This design was run with modified .lib files in place of the original ASAP7 PDK's. Gate delays, capacitances and power were changed (see the excerpt below), so these are not the results of the original ASAP7. The PDK's .lef, .gds and wire RC files are unchanged.

<file path="config.mk">
export PLATFORM = asap7
export DESIGN_NAME = tdc_result_buffer
export DESIGN_NICKNAME = d
export VERILOG_FILES = /design/src/rtl/tdc_pkg.sv /design/src/rtl/tdc_sync_fifo.sv /design/src/rtl/tdc_result_buffer.sv
export SDC_FILE = /design/constraint.sdc
export NUM_CORES = 1
export LEC_CHECK = 0
export BC_NLDM_LIB_FILES = /design/modified/asap7sc7p5t_AO_RVT_FF_nldm_211120.lib /design/modified/asap7sc7p5t_INVBUF_RVT_FF_nldm_220122.lib /design/modified/asap7sc7p5t_OA_RVT_FF_nldm_211120.lib /design/modified/asap7sc7p5t_SIMPLE_RVT_FF_nldm_211120.lib /design/modified/asap7sc7p5t_SEQ_RVT_FF_nldm_220123.lib
export BUFFER_PORTS_ARGS = -buffer_cell BUFx2_ASAP7_75t_R
export CORE_AREA = 1 1 36.3 22.4
export CORNER = BC
export CTS_CLUSTER_SIZE = 40
export DETAILED_ROUTE_END_ITERATION = 10
export DIE_AREA = 0 0 37.3 23.4
export GPL_ROUTABILITY_DRIVEN = 0
export PLACE_DENSITY = 0.8
export RECOVER_POWER = 100
export SYNTH_ARGS = -nofsm -noshare
export SYNTH_HDL_FRONTEND = slang
export SYNTH_HIERARCHICAL = 1
export SYNTH_MINIMUM_KEEP_SIZE = 0
export SYNTH_SLANG_ARGS = --single-unit
</file>
<file path="constraint.sdc">
# times in ps, capacitances in fF
create_clock -name clk -period 380 [get_ports clk]
set_clock_uncertainty 5 [all_clocks]
set_input_delay 19 -clock clk [delete_from_list [all_inputs] [get_ports clk]]
set_output_delay 19 -clock clk [all_outputs]
set_load 3 [all_outputs]
</file>
<file path="src/rtl/tdc_pkg.sv">
// Shared TDC result types: field widths and the packed buffer entry.
package tdc_pkg;

   localparam int TDC_DATA_W = 28;
   localparam int TDC_ADDR_W = 4;
   localparam int TDC_SEQ_W  = 8;

   typedef struct packed {
      logic [TDC_SEQ_W-1:0]  seq;
      logic [TDC_ADDR_W-1:0] addr;
      logic [TDC_DATA_W-1:0] data;
   } tdc_entry_t;

   localparam int TDC_ENTRY_W = $bits(tdc_entry_t);

endpackage

</file>
<file path="src/rtl/tdc_sync_fifo.sv">
// Show-ahead synchronous FIFO: storage, wrapping pointers and occupancy.
// level_next exposes the post-edge occupancy so callers can register flags without lag.
module tdc_sync_fifo #(
   parameter int WIDTH = 40,
   parameter int DEPTH = 16
) (
   input  logic                       clk,
   input  logic                       reset,
   input  logic                       push,
   input  logic                       pop,
   input  logic                       flush,
   input  logic [WIDTH-1:0]           wdata,
   output logic [WIDTH-1:0]           rdata,
   output logic [$clog2(DEPTH):0]     level,
   output logic [$clog2(DEPTH):0]     level_next,
   output logic                       full,
   output logic                       empty
);

   localparam int PTR_W = $clog2(DEPTH);
   localparam int LVL_W = PTR_W + 1;
   localparam logic [LVL_W-1:0] DEPTH_L = LVL_W'(DEPTH);

   logic [WIDTH-1:0] mem_q [DEPTH];
   logic [PTR_W-1:0] wr_ptr_q, wr_ptr_d;
   logic [PTR_W-1:0] rd_ptr_q, rd_ptr_d;
   logic [LVL_W-1:0] level_q, level_d;

   always_comb begin
      wr_ptr_d = wr_ptr_q;
      rd_ptr_d = rd_ptr_q;
      level_d  = level_q;
      if (flush) begin
         wr_ptr_d = '0;
         rd_ptr_d = '0;
         level_d  = '0;
      end else begin
         // DEPTH is a power of two, so pointer increments wrap naturally
         if (push) wr_ptr_d = wr_ptr_q + 1'b1;
         if (pop)  rd_ptr_d = rd_ptr_q + 1'b1;
         case ({push, pop})
            2'b10:   level_d = level_q + 1'b1;
            2'b01:   level_d = level_q - 1'b1;
            default: level_d = level_q;
         endcase
      end
   end

   always_ff @(posedge clk) begin
      if (reset) begin
         wr_ptr_q <= '0;
         rd_ptr_q <= '0;
         level_q  <= '0;
      end else begin
         wr_ptr_q <= wr_ptr_d;
         rd_ptr_q <= rd_ptr_d;
         level_q  <= level_d;
      end
   end

   always_ff @(posedge clk) begin
      if (push && !flush) mem_q[wr_ptr_q] <= wdata;
   end

   assign rdata      = mem_q[rd_ptr_q];
   assign level      = level_q;
   assign level_next = level_d;
   assign full       = (level_q == DEPTH_L);
   assign empty      = (level_q == '0);

endmodule

</file>
<file path="src/rtl/tdc_result_buffer.sv">
// Tags TDC results with a sequence number, buffers them and throttles the sequencer.
// Optional statistics (drop_cnt, max_lvl) are enabled by defining TDC_BUF_STAT_EN.
module tdc_result_buffer
   import tdc_pkg::*;
#(
   parameter int DEPTH     = 16,
   parameter int AFULL_LVL = 12
) (
   input  logic                       clk,
   input  logic                       reset,
   input  logic                       res_valid,
   input  logic [TDC_DATA_W-1:0]      res_data,
   input  logic [TDC_ADDR_W-1:0]      res_addr,
   output logic                       rd_enable,
   output logic                       out_valid,
   input  logic                       out_ready,
   output logic [TDC_DATA_W-1:0]      out_data,
   output logic [TDC_ADDR_W-1:0]      out_addr,
   output logic [TDC_SEQ_W-1:0]       out_seq,
   output logic [$clog2(DEPTH):0]     level,
   output logic                       ovf,
   input  logic                       ovf_clr,
   input  logic                       flush
`ifdef TDC_BUF_STAT_EN
   ,
   output logic [15:0]                drop_cnt,
   output logic [$clog2(DEPTH):0]     max_lvl
`endif
);

   localparam int LVL_W = $clog2(DEPTH) + 1;
   localparam logic [LVL_W-1:0] AFULL_L = LVL_W'(AFULL_LVL);

   tdc_entry_t            wr_entry, head;
   logic [LVL_W-1:0]      level_next;
   logic                  full, empty;
   logic                  push, pop, drop;
   logic [TDC_SEQ_W-1:0]  seq_q, seq_d;
   logic                  ovf_q, ovf_d;
   logic                  rd_enable_q, rd_enable_d;

   tdc_sync_fifo #(
      .WIDTH (TDC_ENTRY_W),
      .DEPTH (DEPTH)
   ) u_fifo (
      .clk        (clk),
      .reset      (reset),
      .push       (push),
      .pop        (pop),
      .flush      (flush),
      .wdata      (wr_entry),
      .rdata      (head),
      .level      (level),
      .level_next (level_next),
      .full       (full),
      .empty      (empty)
   );

   always_comb begin
      // Flush discards both the pop and any push arriving in the same cycle
      pop           = !empty && out_ready && !flush;
      push          = res_valid && (!full || pop) && !flush;
      drop          = res_valid && full && !pop && !flush;
      wr_entry.seq  = seq_q;
      wr_entry.addr = res_addr;
      wr_entry.data = res_data;
      seq_d         = seq_q + TDC_SEQ_W'(push);
      ovf_d         = ovf_q;
      if (ovf_clr) ovf_d = 1'b0;
      if (drop)    ovf_d = 1'b1;
      rd_enable_d   = (level_next < AFULL_L);
   end

   always_ff @(posedge clk) begin
      if (reset) begin
         seq_q       <= '0;
         ovf_q       <= 1'b0;
         rd_enable_q <= 1'b1;
      end else begin
         seq_q       <= seq_d;
         ovf_q       <= ovf_d;
         rd_enable_q <= rd_enable_d;
      end
   end

   // Head fields read as zero while empty so reset leaves clean outputs
   assign out_valid = !empty;
   assign out_data  = empty ? '0 : head.data;
   assign out_addr  = empty ? '0 : head.addr;
   assign out_seq   = empty ? '0 : head.seq;
   assign ovf       = ovf_q;
   assign rd_enable = rd_enable_q;

`ifdef TDC_BUF_STAT_EN
   logic [15:0]      drop_cnt_q, drop_cnt_d;
   logic [LVL_W-1:0] max_lvl_q, max_lvl_d;

   always_comb begin
      drop_cnt_d = drop_cnt_q;
      if (ovf_clr)
         drop_cnt_d = drop ? 16'd1 : 16'd0;
      else if (drop && drop_cnt_q != 16'hFFFF)
         drop_cnt_d = drop_cnt_q + 16'd1;
      max_lvl_d = max_lvl_q;
      if (flush)
         max_lvl_d = '0;
      else if (level_next > max_lvl_q)
         max_lvl_d = level_next;
   end

   always_ff @(posedge clk) begin
      if (reset) begin
         drop_cnt_q <= '0;
         max_lvl_q  <= '0;
      end else begin
         drop_cnt_q <= drop_cnt_d;
         max_lvl_q  <= max_lvl_d;
      end
   end

   assign drop_cnt = drop_cnt_q;
   assign max_lvl  = max_lvl_q;
`endif

endmodule

</file>
<file path="asap7_excerpts/config.mk">
# Excerpt of asap7/config.mk
# The design's config.mk overrides what is set with ?=.
export DONT_USE_CELLS          = *x1p*_ASAP7* *xp*_ASAP7*
export DONT_USE_CELLS          += SDF* ICG*
export PLACE_DENSITY ?= 0.60
export MIN_ROUTING_LAYER       ?= M2
export MIN_CLK_ROUTING_LAYER   ?= M4
export MAX_ROUTING_LAYER       ?= M7
</file>
<file path="asap7_excerpts/tech.lef">
# Excerpt of asap7/lef/asap7_tech_1x_201209.lef
LAYER M1
  TYPE ROUTING ;
  DIRECTION VERTICAL ;
  PITCH 0.036 ;
  WIDTH 0.018 ;
END M1
LAYER M2
  TYPE ROUTING ;
  DIRECTION HORIZONTAL ;
  WIDTH 0.018 ;
  PITCH 0.045 0.036 ;
END M2
LAYER M3
  TYPE ROUTING ;
  DIRECTION VERTICAL ;
  PITCH 0.036 ;
  WIDTH 0.018 ;
END M3
LAYER M4
  TYPE ROUTING ;
  DIRECTION HORIZONTAL ;
  PITCH 0.048 ;
  WIDTH 0.024 ;
END M4
LAYER M5
  TYPE ROUTING ;
  DIRECTION VERTICAL ;
  PITCH 0.048 ;
  WIDTH 0.024 ;
END M5
LAYER M6
  TYPE ROUTING ;
  DIRECTION HORIZONTAL ;
  PITCH 0.064 ;
  WIDTH 0.032 ;
END M6
LAYER M7
  TYPE ROUTING ;
  DIRECTION VERTICAL ;
  PITCH 0.064 ;
  WIDTH 0.032 ;
  TYPE ROUTING ;
  DIRECTION VERTICAL ;
END M7
# Excerpt of asap7/lef/asap7sc7p5t_28_R_1x_220121a.lef
SITE asap7sc7p5t
  CLASS CORE ;
  SIZE 0.054 BY 0.270 ;
END asap7sc7p5t
</file>
<file path="asap7_excerpts/setRC.tcl">
# Excerpt of asap7/setRC.tcl
# kohm/um and fF/um, for estimates until the routed wires are extracted.
set_layer_rc -layer M2 -resistance 4.62311E-02 -capacitance 1.84542E-01
set_layer_rc -layer M3 -resistance 3.63251E-02 -capacitance 1.53955E-01
set_layer_rc -layer M4 -resistance 2.03083E-02 -capacitance 1.89434E-01
set_layer_rc -layer M5 -resistance 1.93005E-02 -capacitance 1.71593E-01
set_layer_rc -layer M6 -resistance 1.18619E-02 -capacitance 1.76146E-01
set_layer_rc -layer M7 -resistance 1.25311E-02 -capacitance 1.47030E-01
set_wire_rc -signal -resistance 3.23151E-02 -capacitance 1.73323E-01
set_wire_rc -clock -resistance 5.13971E-02 -capacitance 1.44549E-01
</file>
<file path="asap7_excerpts/modified/cells.lib">
/* modified .lib (not the original values) */
/* Excerpt of the modified library that the flow read. It holds, for a selection of cell families,
   the type with the most total area after synthesis of run 1. Some cells of the worst setup path
   after synthesis of run 1 are included. Some of that path's arcs have their delay table, with only
   the index points near the path's slews and loads. Of an arc's conditions, only those that set its
   delay on the path are kept. The other tables are samples, cut to their first index points. All
   files have the units and conditions of the first. Other cells, attributes and tables are omitted.
   */
/* /design/modified/asap7sc7p5t_AO_RVT_FF_nldm_211120.lib (modified) */
library (asap7sc7p5t_AO_RVT_FF_nldm_211120) {
  delay_model : table_lookup;
  capacitive_load_unit (1,ff);
  leakage_power_unit : "1pW";
  time_unit : "1ps";
  voltage_unit : "1V";
  nom_voltage : 0.77;
  lu_table_template (delay_template_7x7_x1) {
    variable_1 : input_net_transition;
    variable_2 : total_output_net_capacitance;
  }
  power_lut_template (power_template_7x7_x1) {
    variable_1 : input_transition_time;
    variable_2 : total_output_net_capacitance;
  }
  cell (AO21x1_ASAP7_75t_R) {
    area : 0.08748;
    leakage_power () {
      value : 46.7486;
    }
    pin (Y) {
      direction : output;
      function : "(A1 * A2) + (B)";
      timing () {
        related_pin : "A2";
        timing_sense : positive_unate;
        timing_type : combinational;
        cell_fall (delay_template_7x7_x1) {
          index_1 ("5, 10, 20");
          index_2 ("0.72, 1.44");
          values ( \
            "13.1149, 15.2204", \
            "14.448, 16.5454", \
            "16.9662, 19.093" \
          );
        }
      }
      internal_power () {
        related_pin : "B";
        when : "(!A1 * !A2)";
        rise_power (power_template_7x7_x1) {
          index_1 ("5, 10, 20");
          index_2 ("0.72, 1.44, 2.88");
          values ( \
            "0.143247, 0.149986, 0.155831", \
            "0.136369, 0.141915, 0.147964", \
            "0.132342, 0.137369, 0.143757" \
          );
        }
      }
    }
    pin (A1) {
      direction : input;
      capacitance : 0.520807;
    }
    pin (A2) {
      direction : input;
      capacitance : 0.532705;
    }
    pin (B) {
      direction : input;
      capacitance : 0.532949;
    }
  }
}
/* /design/modified/asap7sc7p5t_INVBUF_RVT_FF_nldm_220122.lib (modified) */
library (asap7sc7p5t_INVBUF_RVT_FF_nldm_211120) {
  lu_table_template (delay_template_7x7_x1) {
    variable_1 : input_net_transition;
    variable_2 : total_output_net_capacitance;
  }
  cell (BUFx2_ASAP7_75t_R) {
    area : 0.0729;
    leakage_power () {
      value : 50.4476;
    }
    pin (Y) {
      direction : output;
      function : "A";
      timing () {
        related_pin : "A";
        timing_sense : positive_unate;
        timing_type : combinational;
        cell_rise (delay_template_7x7_x1) {
          index_1 ("5, 10, 20");
          index_2 ("1.44, 2.88, 5.76");
          values ( \
            "13.0897, 15.4487, 19.6318", \
            "14.6625, 17.0155, 21.2012", \
            "17.4499, 19.7882, 23.9633" \
          );
        }
      }
    }
    pin (A) {
      direction : input;
      capacitance : 0.427011;
    }
  }
  cell (INVx1_ASAP7_75t_R) {
    area : 0.04374;
    leakage_power () {
      value : 12.7203;
    }
    pin (Y) {
      direction : output;
      function : "!A";
      timing () {
        related_pin : "A";
        timing_sense : negative_unate;
        timing_type : combinational;
        cell_rise (delay_template_7x7_x1) {
          index_1 ("5, 10");
          index_2 ("2.88, 5.76");
          values ( \
            "7.43825, 12.5792", \
            "8.55998, 13.7277" \
          );
        }
      }
    }
    pin (A) {
      direction : input;
      capacitance : 0.663205;
    }
  }
}
/* /design/modified/asap7sc7p5t_OA_RVT_FF_nldm_211120.lib (modified) */
library (asap7sc7p5t_OA_RVT_FF_nldm_211120) {
  lu_table_template (delay_template_7x7_x1) {
    variable_1 : input_net_transition;
    variable_2 : total_output_net_capacitance;
  }
  cell (OA211x2_ASAP7_75t_R) {
    area : 0.11664;
    leakage_power () {
      value : 46.1454;
    }
    pin (Y) {
      direction : output;
      function : "(A1 * B * C) + (A2 * B * C)";
    }
    pin (A1) {
      direction : input;
      capacitance : 0.530343;
    }
    pin (A2) {
      direction : input;
      capacitance : 0.559011;
    }
    pin (B) {
      direction : input;
      capacitance : 0.428277;
    }
    pin (C) {
      direction : input;
      capacitance : 0.438316;
    }
  }
  cell (OA21x2_ASAP7_75t_R) {
    area : 0.10206;
    pin (Y) {
      direction : output;
      function : "(A1 * B) + (A2 * B)";
      timing () {
        related_pin : "A1";
        timing_sense : positive_unate;
        timing_type : combinational;
        cell_fall (delay_template_7x7_x1) {
          index_1 ("5, 10, 20");
          index_2 ("1.44, 2.88");
          values ( \
            "18.5178, 21.2271", \
            "19.6806, 22.3843", \
            "22.0776, 24.773" \
          );
        }
      }
    }
    pin (A1) {
      direction : input;
      capacitance : 0.60599;
    }
    pin (A2) {
      direction : input;
      capacitance : 0.63552;
    }
    pin (B) {
      direction : input;
      capacitance : 0.623595;
    }
  }
}
/* /design/modified/asap7sc7p5t_SIMPLE_RVT_FF_nldm_211120.lib (modified) */
library (asap7sc7p5t_SIMPLE_RVT_FF_nldm_250407) {
  lu_table_template (delay_template_7x7) {
    variable_1 : input_net_transition;
    variable_2 : total_output_net_capacitance;
  }
  power_lut_template (power_template_7x7) {
    variable_1 : input_transition_time;
    variable_2 : total_output_net_capacitance;
  }
  cell (AND2x2_ASAP7_75t_R) {
    area : 0.08748;
    cell_leakage_power : 40.2114;
    leakage_power () {
      value : 40.2114;
    }
    pin (Y) {
      direction : output;
      function : "(A * B)";
      timing () {
        related_pin : "B";
        timing_sense : positive_unate;
        timing_type : combinational;
        cell_fall (delay_template_7x7) {
          index_1 ("20, 40, 80");
          index_2 ("1.44, 2.88, 5.76");
          values ( \
            "13.7018, 15.3283, 18.132", \
            "17.2131, 18.9425, 21.817", \
            "22.1774, 24.041, 27.0653" \
          );
        }
      }
    }
    pin (A) {
      direction : input;
      capacitance : 0.435456;
    }
    pin (B) {
      direction : input;
      capacitance : 0.444298;
    }
  }
  cell (FAx1_ASAP7_75t_R) {
    area : 0.20412;
    cell_leakage_power : 71.2607;
    leakage_power () {
      value : 71.2607;
    }
    pin (CON) {
      direction : output;
      function : "(!A * !B) + (!A * !CI) + (!B * !CI)";
      timing () {
        related_pin : "CI";
        timing_sense : negative_unate;
        timing_type : combinational;
        when : "(!A * B)";
        cell_rise (delay_template_7x7) {
          index_1 ("10, 20");
          index_2 ("2.88, 5.76, 11.52");
          values ( \
            "25.3758, 39.7593, 68.297", \
            "28.325, 42.761, 71.385" \
          );
        }
      }
    }
    pin (SN) {
      direction : output;
      function : "(A * B * !CI) + (A * !B * CI) + (!A * B * CI) + (!A * !B * !CI)";
    }
    pin (A) {
      direction : input;
      capacitance : 2.12501;
    }
    pin (B) {
      direction : input;
      capacitance : 2.33166;
    }
    pin (CI) {
      direction : input;
      capacitance : 1.71734;
    }
  }
  cell (NAND2x1_ASAP7_75t_R) {
    area : 0.08748;
    cell_leakage_power : 53.3066;
    leakage_power () {
      value : 53.3066;
    }
    pin (Y) {
      direction : output;
      function : "(!A) + (!B)";
      timing () {
        related_pin : "B";
        timing_sense : negative_unate;
        timing_type : combinational;
        cell_rise (delay_template_7x7) {
          index_1 ("5, 10");
          index_2 ("0.72, 1.44, 2.88");
          values ( \
            "6.4165, 8.56145, 12.6455", \
            "8.03799, 10.2139, 14.3069" \
          );
        }
      }
    }
    pin (A) {
      direction : input;
      capacitance : 1.13293;
    }
    pin (B) {
      direction : input;
      capacitance : 1.13458;
    }
  }
  cell (NOR2x1_ASAP7_75t_R) {
    area : 0.08748;
    cell_leakage_power : 19.7253;
    leakage_power () {
      value : 19.7253;
    }
    pin (Y) {
      direction : output;
      function : "(!A * !B)";
      timing () {
        related_pin : "A";
        timing_sense : negative_unate;
        timing_type : combinational;
        cell_rise (delay_template_7x7) {
          index_1 ("5, 10, 20");
          index_2 ("0.72, 1.44, 2.88");
          values ( \
            "7.20765, 9.21438, 13.1393", \
            "8.5023, 10.5731, 14.5176", \
            "10.1702, 12.6392, 17.0222" \
          );
        }
      }
      internal_power () {
        related_pin : "B";
        rise_power (power_template_7x7) {
          index_1 ("5, 10, 20");
          index_2 ("0.72, 1.44, 2.88");
          values ( \
            "0.728471, 0.745306, 0.758846", \
            "0.709754, 0.723715, 0.742114", \
            "0.706446, 0.71353, 0.725264" \
          );
        }
      }
    }
    pin (A) {
      direction : input;
      capacitance : 0.980496;
    }
    pin (B) {
      direction : input;
      capacitance : 0.993771;
    }
  }
  cell (OR3x1_ASAP7_75t_R) {
    area : 0.08748;
    cell_leakage_power : 28.3946;
    leakage_power () {
      value : 28.3946;
    }
    pin (Y) {
      direction : output;
      function : "(A) + (B) + (C)";
      timing () {
        related_pin : "C";
        timing_sense : positive_unate;
        timing_type : combinational;
        cell_fall (delay_template_7x7) {
          index_1 ("20, 40, 80");
          index_2 ("0.72, 1.44");
          values ( \
            "21.2184, 23.645", \
            "23.642, 26.1487", \
            "27.4254, 30.0345" \
          );
        }
      }
    }
    pin (A) {
      direction : input;
      capacitance : 0.464123;
    }
    pin (B) {
      direction : input;
      capacitance : 0.435363;
    }
    pin (C) {
      direction : input;
      capacitance : 0.45885;
    }
  }
  cell (XNOR2x2_ASAP7_75t_R) {
    area : 0.16038;
    cell_leakage_power : 101.881;
    leakage_power () {
      value : 101.881;
    }
    pin (Y) {
      direction : output;
      function : "(A * B) + (!A * !B)";
      timing () {
        related_pin : "A";
        timing_sense : non_unate;
        timing_type : combinational;
        cell_rise (delay_template_7x7) {
          index_1 ("5, 10");
          index_2 ("1.44, 2.88, 5.76");
          values ( \
            "14.5147, 16.1019, 18.9514", \
            "15.3235, 16.9144, 19.7611" \
          );
        }
      }
    }
    pin (A) {
      direction : input;
      capacitance : 0.822502;
    }
    pin (B) {
      direction : input;
      capacitance : 0.770898;
    }
  }
}
/* /design/modified/asap7sc7p5t_SEQ_RVT_FF_nldm_220123.lib (modified) */
library (asap7sc7p5t_SEQ_RVT_FF_nldm_220123) {
  lu_table_template (delay_template_7x7) {
    variable_1 : input_net_transition;
    variable_2 : total_output_net_capacitance;
  }
  power_lut_template (passive_power_template_7x1) {
    variable_1 : input_transition_time;
  }
  cell (DFFHQNx1_ASAP7_75t_R) {
    area : 0.2916;
    leakage_power () {
      value : 66.3071;
    }
    pin (QN) {
      direction : output;
      function : "IQN";
      timing () {
        related_pin : "CLK";
        timing_sense : non_unate;
        timing_type : rising_edge;
        cell_rise (delay_template_7x7) {
          index_1 ("5, 10, 20");
          index_2 ("2.88, 5.76");
          values ( \
            "41.2569, 50.1", \
            "42.75, 51.613", \
            "45.2706, 54.1151" \
          );
        }
      }
    }
    pin (CLK) {
      direction : input;
      capacitance : 0.391508;
      internal_power () {
        when : "(!D * !QN)";
        fall_power (passive_power_template_7x1) {
          index_1 ("5, 10");
          values ( \
            "1.146, 1.13675" \
          );
        }
      }
    }
    pin (D) {
      direction : input;
      capacitance : 0.466012;
    }
    ff (IQN,IQNN) {
      clocked_on : "CLK";
      next_state : "!D";
    }
  }
}
</file>
Results with the modified .lib:
---- The excerpt's cells in the synthesized netlist of run 1 ----
cells by type
  cell                           number  area (um2)
  DFFHQNx1                       667     194.497
  AO21x1                         604     52.838
  NOR2x1                         572     50.039
  OA211x2                        321     37.441
  NAND2x1                        367     32.105
  BUFx2                          246     17.933
  INVx1                          356     15.571
  AND2x2                         89      7.786
  OA21x2                         49      5.001
  OR3x1                          10      0.875
  FAx1                           2       0.408
  XNOR2x2                        2       0.321
  types not in the excerpt (20)  300     37.675
  all cells                      3585    452.490

---- Slew, load and delay along the worst setup path after synthesis of run 1 ----
No wires, ideal clock.
start of the path
  path type ............................... register to register
  clock arrival at the launching flip-flop .. 0.0 ps
arcs
  cell      pins       transitions   input slew (ps)  fanout  load (fF)  arc delay (ps)  arrival at the output (ps)
  DFFHQNx1  CLK -> QN  rise -> rise  0.0              5       4.19       43.8            43.8
  AND5x1    C -> Y     rise -> rise  32.2             3       2.48       27.1            70.9
  OAI21x1   B -> Y     rise -> fall  16.5             9       5.84       22.1            93.0
  AND2x2    B -> Y     fall -> fall  33.9             4       1.95       16.7            109.7
  INVx1     A -> Y     fall -> rise  6.7              7       4.47       10.7            120.4
  NAND2x1   B -> Y     rise -> fall  19.2             2       2.38       12.6            133.0
  FAx1      CI -> CON  fall -> rise  16.7             3       3.38       29.9            162.9
  FAx1      B -> CON   rise -> fall  53.0             2       1.12       23.8            186.7
  OR3x1     C -> Y     fall -> fall  28.8             2       1.40       24.6            211.3
  AND3x1    C -> Y     fall -> fall  11.6             2       1.14       10.7            222.0
  OA21x2    A1 -> Y    fall -> fall  6.0              1       0.53       17.0            239.1
  AO21x1    A2 -> Y    fall -> fall  6.4              1       1.13       14.7            253.8
  NAND2x1   B -> Y     fall -> rise  8.9              1       0.47       6.9             260.7
at the end point
  data arrival time ....................... 260.7 ps
  required time ........................... 360.3 ps
  slack ................................... 99.6 ps

Results with the modified .lib:
==> summary.md, run 1 <==
| Metric | Value |
|---|---|
| Post-Syn Area per Cell | `0.126 sq um` |
| Detailed Route WL | `about 9400 um` |
| Critical path capture point type | `primary output` |
| Drt pass-1 iters | `4` |
| Hold Crit Depth | `5` |
| Worst-Margin Slew | `253 ps` |
| Core region area | `743 sq um` |
| Netlist Area Pre-Place | `between 400 and 500 sq um` |
| Max_cap viols | `0` |
| Clock Sinks | `667` |
| Root buf cell | `BUFx8` |
| Reg2Reg Depth | `8` |
| CTS Buffer Depth | `3` |
| Top achievable clock speed | `between 2 and 3 GHz` |
| DRT iter0 DRCs | `a little under 1k` |
| Grt total ovfl | `0` |
| Tmin final | `380 ps` |
| N_diodes | `0` |
| Initial core utilization | `60.9%` |
| Die Ht | `23.4 um` |
| Layout area overhead | `2.01%` |
| Num ports | `86` |
| Vias in the first global route | `27.4k` |
| Leakage | `155 nW` |
| Clock Latency Late Sink | `70 ps` |
| Finished Layout Cells | `approximately 3.8k` |
| Part of the cycle the worst path needs | `100%` |
| Die footprint | `approximately 870 sq um` |
| Port bufs | `85` |
| Worst reg-to-reg setup slack | `between 15 and 20 ps` |
| Setup bufs post-CTS | `0` |
| DIE WIDTH | `37.3 um` |
| Crit Path Category | `reg -> out` |
| Slowest library cell on the worst path | `DFFHQNx3` |
| # setup viols final | `1` |
| CTS buffer count | `35` |
| First-pass GRT wire length | `around 14000 um` |
| Row cnt | `78` |
| Yosys Warn Count | `33` |
| Share of layout cells above drive strength 1 | `25.7%` |
| Clock transition at the registers of the reported paths | `16 ps` |
| Area after DPL | `440 sq um` |
| CP max stage delay | `64 ps` |
| Routed vias/inst | `8.09` |
| Wirelength per Cell | `2.49 um` |
| Post-Place Cells | `around 3.6k` |
| Largest net degree at the start of global routing | `161` |
| Rel. slew slack | `20.8%` |
| Post-Syn Instances | `3584` |
| VDD IR-drop max | `0.00609 V` |
| Slew Limit Fails | `0` |
| Min-delay worst type | `in -> reg` |
| Hold Path Origin | `res_data[14]` |
| Status | `finished, violations left` |
| Drt drc | `0` |
| Critical-path cell list | `BUFx6f > BUFx6f > OA211x2 > OA33x2 > AND2x2 > AND2x2 > BUFx2` |
| Fillers | `~3.6k` |
| Hold Crit Endpoint | `u_fifo/mem_q[5][14]` |
| CTS tree | `done` |
| Reg2reg end | `u_fifo/mem_q[7][21]` |
| Hold Fails Final Rpt | `0` |
| Unrepaired setup endpoints after global routing | `no` |
| Hpwl dp | `between 5000 and 6000 um` |
| Pwr dens | `15400 nW/um^2` |
| GRT Resource Usage Total | `12.5%` |
| CP Max Fanout | `63` |
| Post-Layout Inst Area | `462 sq um` |
| Failing checks | `negative setup slack` |
| CP startpoint kind | `flip-flop` |
| CP arrival | `356 ps` |
| Worst reg2reg path startpoint | `u_fifo/level[1]` |
| Post-Syn Nets | `3624` |
| Critical Path RT | `356 ps` |
| Final setup margin | `-0.279 ps` |
| Layout Nets | `3601` |
| H-tree levels | `2` |
| Remaining antenna violation count | `0` |
| Vias | `30.6k` |
==> layout make-up <==
class	count	area [sq um]	share of cell area, %
repair buffers	302	23.3	5.05
multi-input cells	2198	209	45.3
inverters	357	15.6	3.39
flip-flops and latches	667	195	42.2
clock inverters	14	0.948	0.205
well taps	196	5.72	1.24
clock buffers	47	12.3	2.67
==> critical path, delay by kind of cell, from the launching register on <==
family	cells	cell delay, ps
compound gates	2	85
simple gates	2	21
flops	1	64
buf+inv	3	68
==> per-layer routing <==
layer | global-route usage, % | up-vias | wire length (um)
M1 | - | 11800 | -
M2 | 31.1 | 16400 | 3500
M4 | 2.56 | 216 | 1210
M5 | 1.83 | 2 | 191
M7 | 0 | - | 0
M3 | 25.5 | 2187 | 4520
M6 | 0 | 0 | 1
==> layout by cell type, fill, tap and decap left out, drive strengths merged, types with 11 or more instances in the layout <==
cell and count:
NOR2 571, AO21 606, INV 371, AND5 11, NAND2 367, OA211 321
BUF 349, AND2 89, OA21 49, OA33 80, DFFHQN 667, AND3 53
OR3 11
==> metrics by stage <==
step / hold WS [ps] / power [W] / TNS [ps] / setup WS (ps) / util, %
5_1_grt: 5.24 / 0.00720 / 0 / 1.80 / 62.1
2_1_floorplan: 16.0 / 0.00510 / 0 / 99.6 / -
6_report: 8.79 / 0.00711 / -0.279 / -0.279 / 62.1
3_3_place_gp: 30.4 / 0.00514 / 0 / 74.7 / 59.3
3_5_place_dp: 30.8 / 0.00514 / 0 / 69.3 / 59.3
4_1_cts: 4.90 / 0.00711 / 0 / 17.5 / 62.6
==> sequential cells by signal, summed over array words and instances, names as in the netlist, named ones only <==
| name | count |
|---|---|
| u_fifo/wr_ptr_q | 4 |
| seq_q | 8 |
| u_fifo/mem_q | 640 |
| ovf | 1 |
| u_fifo/level | 5 |
| rd_enable | 1 |
| u_fifo/rd_ptr_q | 4 |
==> worst max-delay path by stage <==
| stage | endpoint | slack, ps | cells past startpoint | from |
|---|---|---|---|---|
| 6_report | out_data[21] | -0.3 | 7 | flip-flop |
| 5_1_grt | out_data[10] | 2 | 7 | flip-flop |
| 4_1_cts | out_data[11] | 18 | 7 | flip-flop |
| 3_5_place_dp | rd_enable | 69 | 12 | u_fifo/level[1] |
| 3_3_place_gp | rd_enable | 75 | 13 | u_fifo/level[1] |
| 2_1_floorplan | rd_enable | 100 | 12 | u_fifo/level[1] |
==> power by group <==
part | internal, W | total (W) | switching [W]
Combinational | 0.000423 | 0.000607 | 0.000184
Clock | 0.00131 | 0.00207 | 0.000759
Sequential | 0.00437 | 0.00444 | 0.0000687
Total | 0.00610 | 0.00711 | 0.00101
==> timing repair <==
item	in CTS	in global routing
resized for setup	0	1
endpoints found under the setup margin	0	8
hold buffers	152	0
endpoints found under the hold margin	539	0
No activity file was read; power rests on OpenSTA's default activity.
==> run 2: changes to the inputs <==
--- a/config.mk
+++ b/config.mk
@@ -9,12 +9,14 @@
 export BUFFER_PORTS_ARGS = -buffer_cell BUFx2_ASAP7_75t_R
 export CORE_AREA = 1 1 36.3 22.4
 export CORNER = BC
+export CTS_BUF_LIST = BUFx8_ASAP7_75t_R
 export CTS_CLUSTER_SIZE = 40
 export DETAILED_ROUTE_END_ITERATION = 10
 export DIE_AREA = 0 0 37.3 23.4
 export GPL_ROUTABILITY_DRIVEN = 0
 export PLACE_DENSITY = 0.8
 export RECOVER_POWER = 100
+export SKIP_CTS_REPAIR_TIMING = 1
 export SYNTH_ARGS = -nofsm -noshare
 export SYNTH_HDL_FRONTEND = slang
 export SYNTH_HIERARCHICAL = 1
Results with the modified .lib:
==> summary.md, run 2 (synthesis gave the netlist of run 1 again) <==
| Metric | Value |
|---|---|
| Status | `completed (was finished, violations left)` |
| Number of flip-flops in the largest register | `640 (unchanged)` |
| Routed wl M3 | `4520 um (unchanged)` |
| Detailed Route WL | `9550 um (was 9420 um)` |
| Hold Crit Endpoint | `u_fifo/mem_q[13][19] (was u_fifo/mem_q[5][14])` |
| Wire length on M2 | `3540 um (was 3500 um)` |
| Pwr dens | `16100 nW/um^2 (was 15400 nW/um^2)` |
| Vias | `31.0k (was 30.6k)` |
| CTS tree | `done (unchanged)` |
| CP max stage delay | `63 ps (was 64 ps)` |
| Hpwl dp | `5530 um (unchanged)` |
| Leakage | `156 nW (was 155 nW)` |
| Num ports | `86 (unchanged)` |
| Layout Nets | `3636 (was 3601)` |
| Most Frequent Cell on Critical Path | `AND2x2` |
| Initial core utilization | `60.9% (unchanged)` |
| N_diodes | `0 (unchanged)` |
| Hold Fails Final Rpt | `0 (unchanged)` |
| CTS Buffer Depth | `3 (unchanged)` |
| Min-delay worst type | `in -> reg (unchanged)` |
| Core region area | `743 sq um (unchanged)` |
| CP arrival | `356 ps (about the same)` |
| Clock Power Share | `32.8% (was 29.0%)` |
| Sw Share | `13.9% (was 14.2%)` |
| Power Internal | `0.00647 W (was 0.00610 W)` |
| Remaining antenna violation count | `0 (unchanged)` |
| Crit Path Category | `reg -> out (unchanged)` |
| GRT Resource Usage Total | `12.6% (was 12.5%)` |
| H-tree levels | `3 (was 2)` |
| Worst reg2reg path startpoint | `u_fifo/level[1] (unchanged)` |
| Critical path capture point type | `primary output (unchanged)` |
| Critical-path cell list | `BUFx4f > BUFx6f > OA211x2 > OA33x2 > AND2x2 > AND2x2 > BUFx2 (was BUFx6f > BUFx6f > OA211x2 > OA33x2 > AND2x2 > AND2x2 > BUFx2)` |
| Row cnt | `78 (unchanged)` |
| Critical Path RT | `356 ps (about the same)` |
| Worst slack, placed | `69.3 ps (unchanged)` |
| Root buf cell | `BUFx8 (unchanged)` |
| Most common cell after layout, fill and taps aside | `DFFHQNx1 (unchanged)` |
| Slew Limit Fails | `0 (unchanged)` |
| VDD IR-drop max | `0.00467 V (was 0.00609 V)` |
| # setup viols final | `0 (was 1)` |
| Worst Hold Slack | `3.31 ps (was 8.79 ps)` |
| Worst-Margin Slew | `256 ps (was 253 ps)` |
| DRT iter0 DRCs | `888 (was 971)` |
| Slowest library cell on the worst path | `DFFHQNx3 (unchanged)` |
| Die Ht | `23.4 um (unchanged)` |
| Clock Sinks | `667 (unchanged)` |
| Tmin final | `380 ps (about the same)` |
| CP startpoint kind | `flip-flop (unchanged)` |
| Drt pass-1 iters | `4 (unchanged)` |
| CP Max Fanout | `63 (unchanged)` |
| Commonest cells after routing, fill and taps aside | `665 x DFFHQNx1, 604 x AO21x1, 571 x NOR2x1 (unchanged)` |
| Rel. slew slack | `20.0% (was 20.8%)` |
| Finished Layout Cells | `3851 (was 3781)` |
| Layout area overhead | `3.11% (was 2.01%)` |
| Seq pwr share | `59.2% (was 62.4%)` |
| Routed vias/inst | `8.04 (was 8.09)` |
| Fillers | `3588 (was 3576)` |
| Hold Path Origin | `res_data[19] (was res_data[14])` |
| CTS buffer count | `78 (was 35)` |
| Largest net degree at the start of global routing | `161 (unchanged)` |
| Post-Place Cells | `3568 (unchanged)` |
| Reg2Reg Depth | `9 (was 8)` |
| Port bufs | `85 (unchanged)` |
| Wirelength per Cell | `2.48 um (was 2.49 um)` |
| Grt total ovfl | `0 (unchanged)` |
| Clock Latency Late Sink | `68 ps (was 70 ps)` |
| DIE WIDTH | `37.3 um (unchanged)` |
| Top achievable clock speed | `2.63 GHz (about the same)` |
| Die footprint | `873 sq um (unchanged)` |
| Drt drc | `0 (unchanged)` |
| Share of layout cells above drive strength 1 | `26.3% (was 25.7%)` |
| Pwr Total | `0.00752 W (was 0.00711 W)` |
| Unrepaired setup endpoints after global routing | `no (unchanged)` |
| Part of the cycle the worst path needs | `99.9% (was 100%)` |
| Final setup margin | `0.306 ps (was -0.279 ps)` |
| Hold Crit Depth | `4 (was 5)` |
| NetSw | `0.00105 W (was 0.00101 W)` |
| Top reg by flops | `u_fifo/mem_q (unchanged)` |
| First-pass GRT wire length | `14400 um (about the same)` |
| Vias in the first global route | `27.3k (was 27.4k)` |
| Reg2reg end | `u_fifo/mem_q[12][30] (was u_fifo/mem_q[7][21])` |
| Post-Route Setup TNS | `0 ps (was -0.279 ps)` |
| Clock transition at the registers of the reported paths | `11 ps (was 16 ps)` |
| WL M4 | `1280 um (was 1210 um)` |
| Worst reg-to-reg setup slack | `12 ps (was 18 ps)` |
| Logic pwr share | `8.0% (was 8.5%)` |
| Max_cap viols | `0 (unchanged)` |
## run 2: cell count changes in the layout (fill, tap and decap cells not counted), moves of 3 or more
cell and change:
BUFx2 -15, INVx1 +31, BUFx8 +90, INVx4 -3, BUFx16f -32
## run 2: metrics by stage
| step | util [%] | instance area, sq um |
|---|---|---|
| floorplan | - | 452 |
| global placement | 59.3 | 440 |
| detailed placement | 59.3 | 440 |
| CTS | 61.8 | 459 |
| global route | 62.8 | 466 |
| finish | 62.8 | 466 |
## run 2: worst max path at each step
stage	cells past startpoint	startpoint	endpoint
after global placement	13	u_fifo/level[1]	rd_enable
after global routing	7	flip-flop	out_data[7]
after floorplan	12	u_fifo/level[1]	rd_enable
after detailed placement	12	u_fifo/level[1]	rd_enable
after CTS	7	flip-flop	out_data[11]
final	7	flip-flop	out_data[21]
## run 2: power by group through the flow
stage	logic (W)	clock network, W	registers (W)
floorplan	0.000529	0	0.00457
global route	0.000626	0.00256	0.00445
detailed placement	0.000563	0	0.00458
CTS	0.000566	0.00246	0.00445
finish	0.000605	0.00247	0.00445
global placement	0.000558	0	0.00458
## run 2: worst max-delay path: cells and delay by family, from the launching register on
family / cells / cell delay (ps)
AO/OA/AOI/OAI: 2 / 83
buffers and inverters: 3 / 77
flip-flops: 1 / 63
AND/OR/NAND/NOR: 2 / 21
## run 2: cell type report
type	instances	area, sq um	share of cell area (%)
Clock buffer	96	16.8	3.60
Clock inverter	43	2.07	0.444
Inverter	357	15.6	3.35
Multi-Input combinational cell	2198	209	44.8
Sequential cell	667	195	41.7
Tap cell	196	5.72	1.23
Timing Repair Buffer	294	22.7	4.86
## run 2: layer usage
metal  up-vias  global-route usage (%)  part of all wire [%]
M6           0                       0                     0
M5           0                    2.51                   2.2
M1       11900                       -                     -
M4         249                    3.59                    13
M3        2308                    24.9                    47
M7           -                       0                     0
M2       16500                    30.8                    37
==> run 3: changes to the inputs <==
==> constraint.sdc (replaced) <==
# times in ps, capacitances in fF
create_clock -name clk -period 380 [get_ports clk]
set_clock_uncertainty 5 [all_clocks]
set_input_delay 57 -clock clk [delete_from_list [all_inputs] [get_ports clk]]
set_output_delay 57 -clock clk [all_outputs]
set_load 3 [all_outputs]
Results with the modified .lib:
==> summary.md, run 3 (synthesis gave the netlist of run 1 again) <==
| Metric | Value |
|---|---|
| Critical path capture point type | `primary output (unchanged)` |
| Number of flip-flops in the largest register | `640 (unchanged)` |
| Post-route core utilization | `61.8% (was 62.8%)` |
| Top reg by flops | `u_fifo/mem_q (unchanged)` |
| Hpwl dp | `5700 um (was 5530 um)` |
| Tmin final | `379 ps (was 380 ps)` |
| Reg2reg end | `u_fifo/mem_q[14][6] (was u_fifo/mem_q[12][30])` |
| Reg2Reg Depth | `8 (was 9)` |
| Clock Power Share | `33.4% (was 32.8%)` |
| Most common cell after layout, fill and taps aside | `DFFHQNx1 (unchanged)` |
| # setup viols final | `0 (unchanged)` |
| DIE WIDTH | `37.3 um (unchanged)` |
| Drt drc | `0 (unchanged)` |
| Worst reg2reg path startpoint | `u_fifo/level[1] (unchanged)` |
| Worst-Margin Slew | `221 ps (was 256 ps)` |
| Initial core utilization | `60.9% (unchanged)` |
| Pwr dens | `16400 nW/um^2 (was 16100 nW/um^2)` |
| NetSw | `0.00102 W (was 0.00105 W)` |
| Leakage | `154 nW (was 156 nW)` |
| Row cnt | `78 (unchanged)` |
| Die Ht | `23.4 um (unchanged)` |
| Slew Limit Fails | `0 (unchanged)` |
| N_diodes | `0 (unchanged)` |
| Die footprint | `873 sq um (unchanged)` |
| Area after DPL | `442 sq um (was 440 sq um)` |
| Min-delay worst type | `in -> reg (unchanged)` |
| Sw Share | `13.6% (was 13.9%)` |
| Clock transition at the registers of the reported paths | `11 ps (about the same)` |
| Drt pass-1 iters | `4 (unchanged)` |
| CP arrival | `317 ps (was 356 ps)` |
| Seq pwr share | `59.1% (was 59.2%)` |
| Core region area | `743 sq um (unchanged)` |
| Clock Sinks | `667 (unchanged)` |
| CP startpoint kind | `flip-flop (unchanged)` |
| Routed vias/inst | `8.12 (was 8.04)` |
| Commonest cells after routing, fill and taps aside | `665 x DFFHQNx1, 604 x AO21x1, 571 x NOR2x1 (unchanged)` |
| Hold Crit Depth | `3 (was 4)` |
| Part of the cycle the worst path needs | `99.7% (was 99.9%)` |
| CTS buffer count | `78 (unchanged)` |
| Layout area overhead | `1.43% (was 3.11%)` |
| Detailed Route WL | `9560 um (was 9550 um)` |
| CTS Buffer Depth | `3 (unchanged)` |
| Hold Path Origin | `ovf_clr (was res_data[19])` |
| Worst reg-to-reg setup slack | `32 ps (was 12 ps)` |
| Unrepaired setup endpoints after global routing | `yes (was no)` |
| Worst slack, placed | `63.0 ps (was 69.3 ps)` |
| Vias | `30.3k (was 31.0k)` |
| Clock Latency Late Sink | `68 ps (about the same)` |
| Top achievable clock speed | `2.64 GHz (was 2.63 GHz)` |
| Status | `completed (unchanged)` |
| CP Max Fanout | `62 (was 63)` |
| Logic pwr share | `7.5% (was 8.0%)` |
| Worst setup endpoint | `out_data[21] (unchanged)` |
| Largest net degree at the start of global routing | `65 (was 161)` |
| Grt total ovfl | `0 (unchanged)` |
| Max_cap viols | `0 (unchanged)` |
| DRT iter0 DRCs | `881 (was 888)` |
| Share of layout cells above drive strength 1 | `23.8% (was 26.3%)` |
| Layout Nets | `3521 (was 3636)` |
| CTS tree | `done (unchanged)` |
| Wirelength per Cell | `2.56 um (was 2.48 um)` |
| GRT Resource Usage Total | `12.8% (was 12.6%)` |
| Final setup margin | `1.32 ps (was 0.306 ps)` |
| H-tree levels | `3 (unchanged)` |
| Root buf cell | `BUFx8 (unchanged)` |
| Critical Path RT | `318 ps (was 356 ps)` |
| Port bufs | `85 (unchanged)` |
| VDD IR-drop max | `0.00575 V (was 0.00467 V)` |
| Hold Fails Final Rpt | `0 (unchanged)` |
| Rel. slew slack | `30.8% (was 20.0%)` |
| Power Internal | `0.00652 W (was 0.00647 W)` |
| Num ports | `86 (unchanged)` |
| Vias in the first global route | `27.3k (about the same)` |
| Crit Path Category | `reg -> out (unchanged)` |
| Post-Layout Inst Area | `459 sq um (was 466 sq um)` |
| First-pass GRT wire length | `14600 um (was 14400 um)` |
| Pwr Total | `0.00754 W (was 0.00752 W)` |
| Remaining antenna violation count | `0 (unchanged)` |
[run 3: cell count changes in the layout (fill, tap and decap cells not counted), sizes merged]
cell  before  now
INV      400  393
BUF      390  280
[run 3: worst max-delay path, cell delays in order (launching register included)]
cell	delay [ps]
DFFHQNx3	63
BUFx6f	30
OA211x2	48
OA33x2	32
AND2x2	13
AND2x2	9
BUFx2	17
[run 3: layout make-up]
| cell class | count | area, sq um |
|---|---|---|
| clock buffers | 101 | 17.7 |
| multi-input cells | 2198 | 209 |
| fillers | 3592 | 284 |
| flip-flops and latches | 667 | 195 |
| repair buffers | 179 | 14.6 |
| inverters | 357 | 15.6 |
| well taps | 196 | 5.72 |
| clock inverters | 36 | 1.66 |
[run 3: power by group through the flow]
stage | Clock (W) | Combinational, W | Sequential, W
global placement | 0 | 0.000558 | 0.00458
finish | 0.00252 | 0.000566 | 0.00445
CTS | 0.00252 | 0.000565 | 0.00446
global route | 0.00261 | 0.000586 | 0.00445
floorplan | 0 | 0.000529 | 0.00457
detailed placement | 0 | 0.000563 | 0.00458
[run 3: how the worst min path moves through the flow]
stage                to  slack [ps]
2_1_floorplan  seq_q[1]          29
3_3_place_gp   seq_q[1]          30
3_5_place_dp   seq_q[1]          31
4_1_cts             ovf           2
5_1_grt             ovf           2
6_report            ovf           6
[run 3: metrics by stage]
step | hold slack [ps] | setup TNS [ps] | cells
final | 6.08 | 0 | 3734
after global routing | 2.03 | -2.83 | 3734
after CTS | 1.66 | 0 | 3726
after detailed placement | 31.1 | 0 | 3589
after global placement | 29.9 | 0 | 3589
after floorplan | 29.2 | 0 | 3584
[run 3: per-layer routing]
metal,vias up,routed length (um),track usage (%)
M7,-,2,0.0127
M6,4,0,0
M5,4,253,2.58
M2,16200,3550,31.6
M4,230,1290,3.21
M3,2201,4470,25.3
M1,11600,-,-
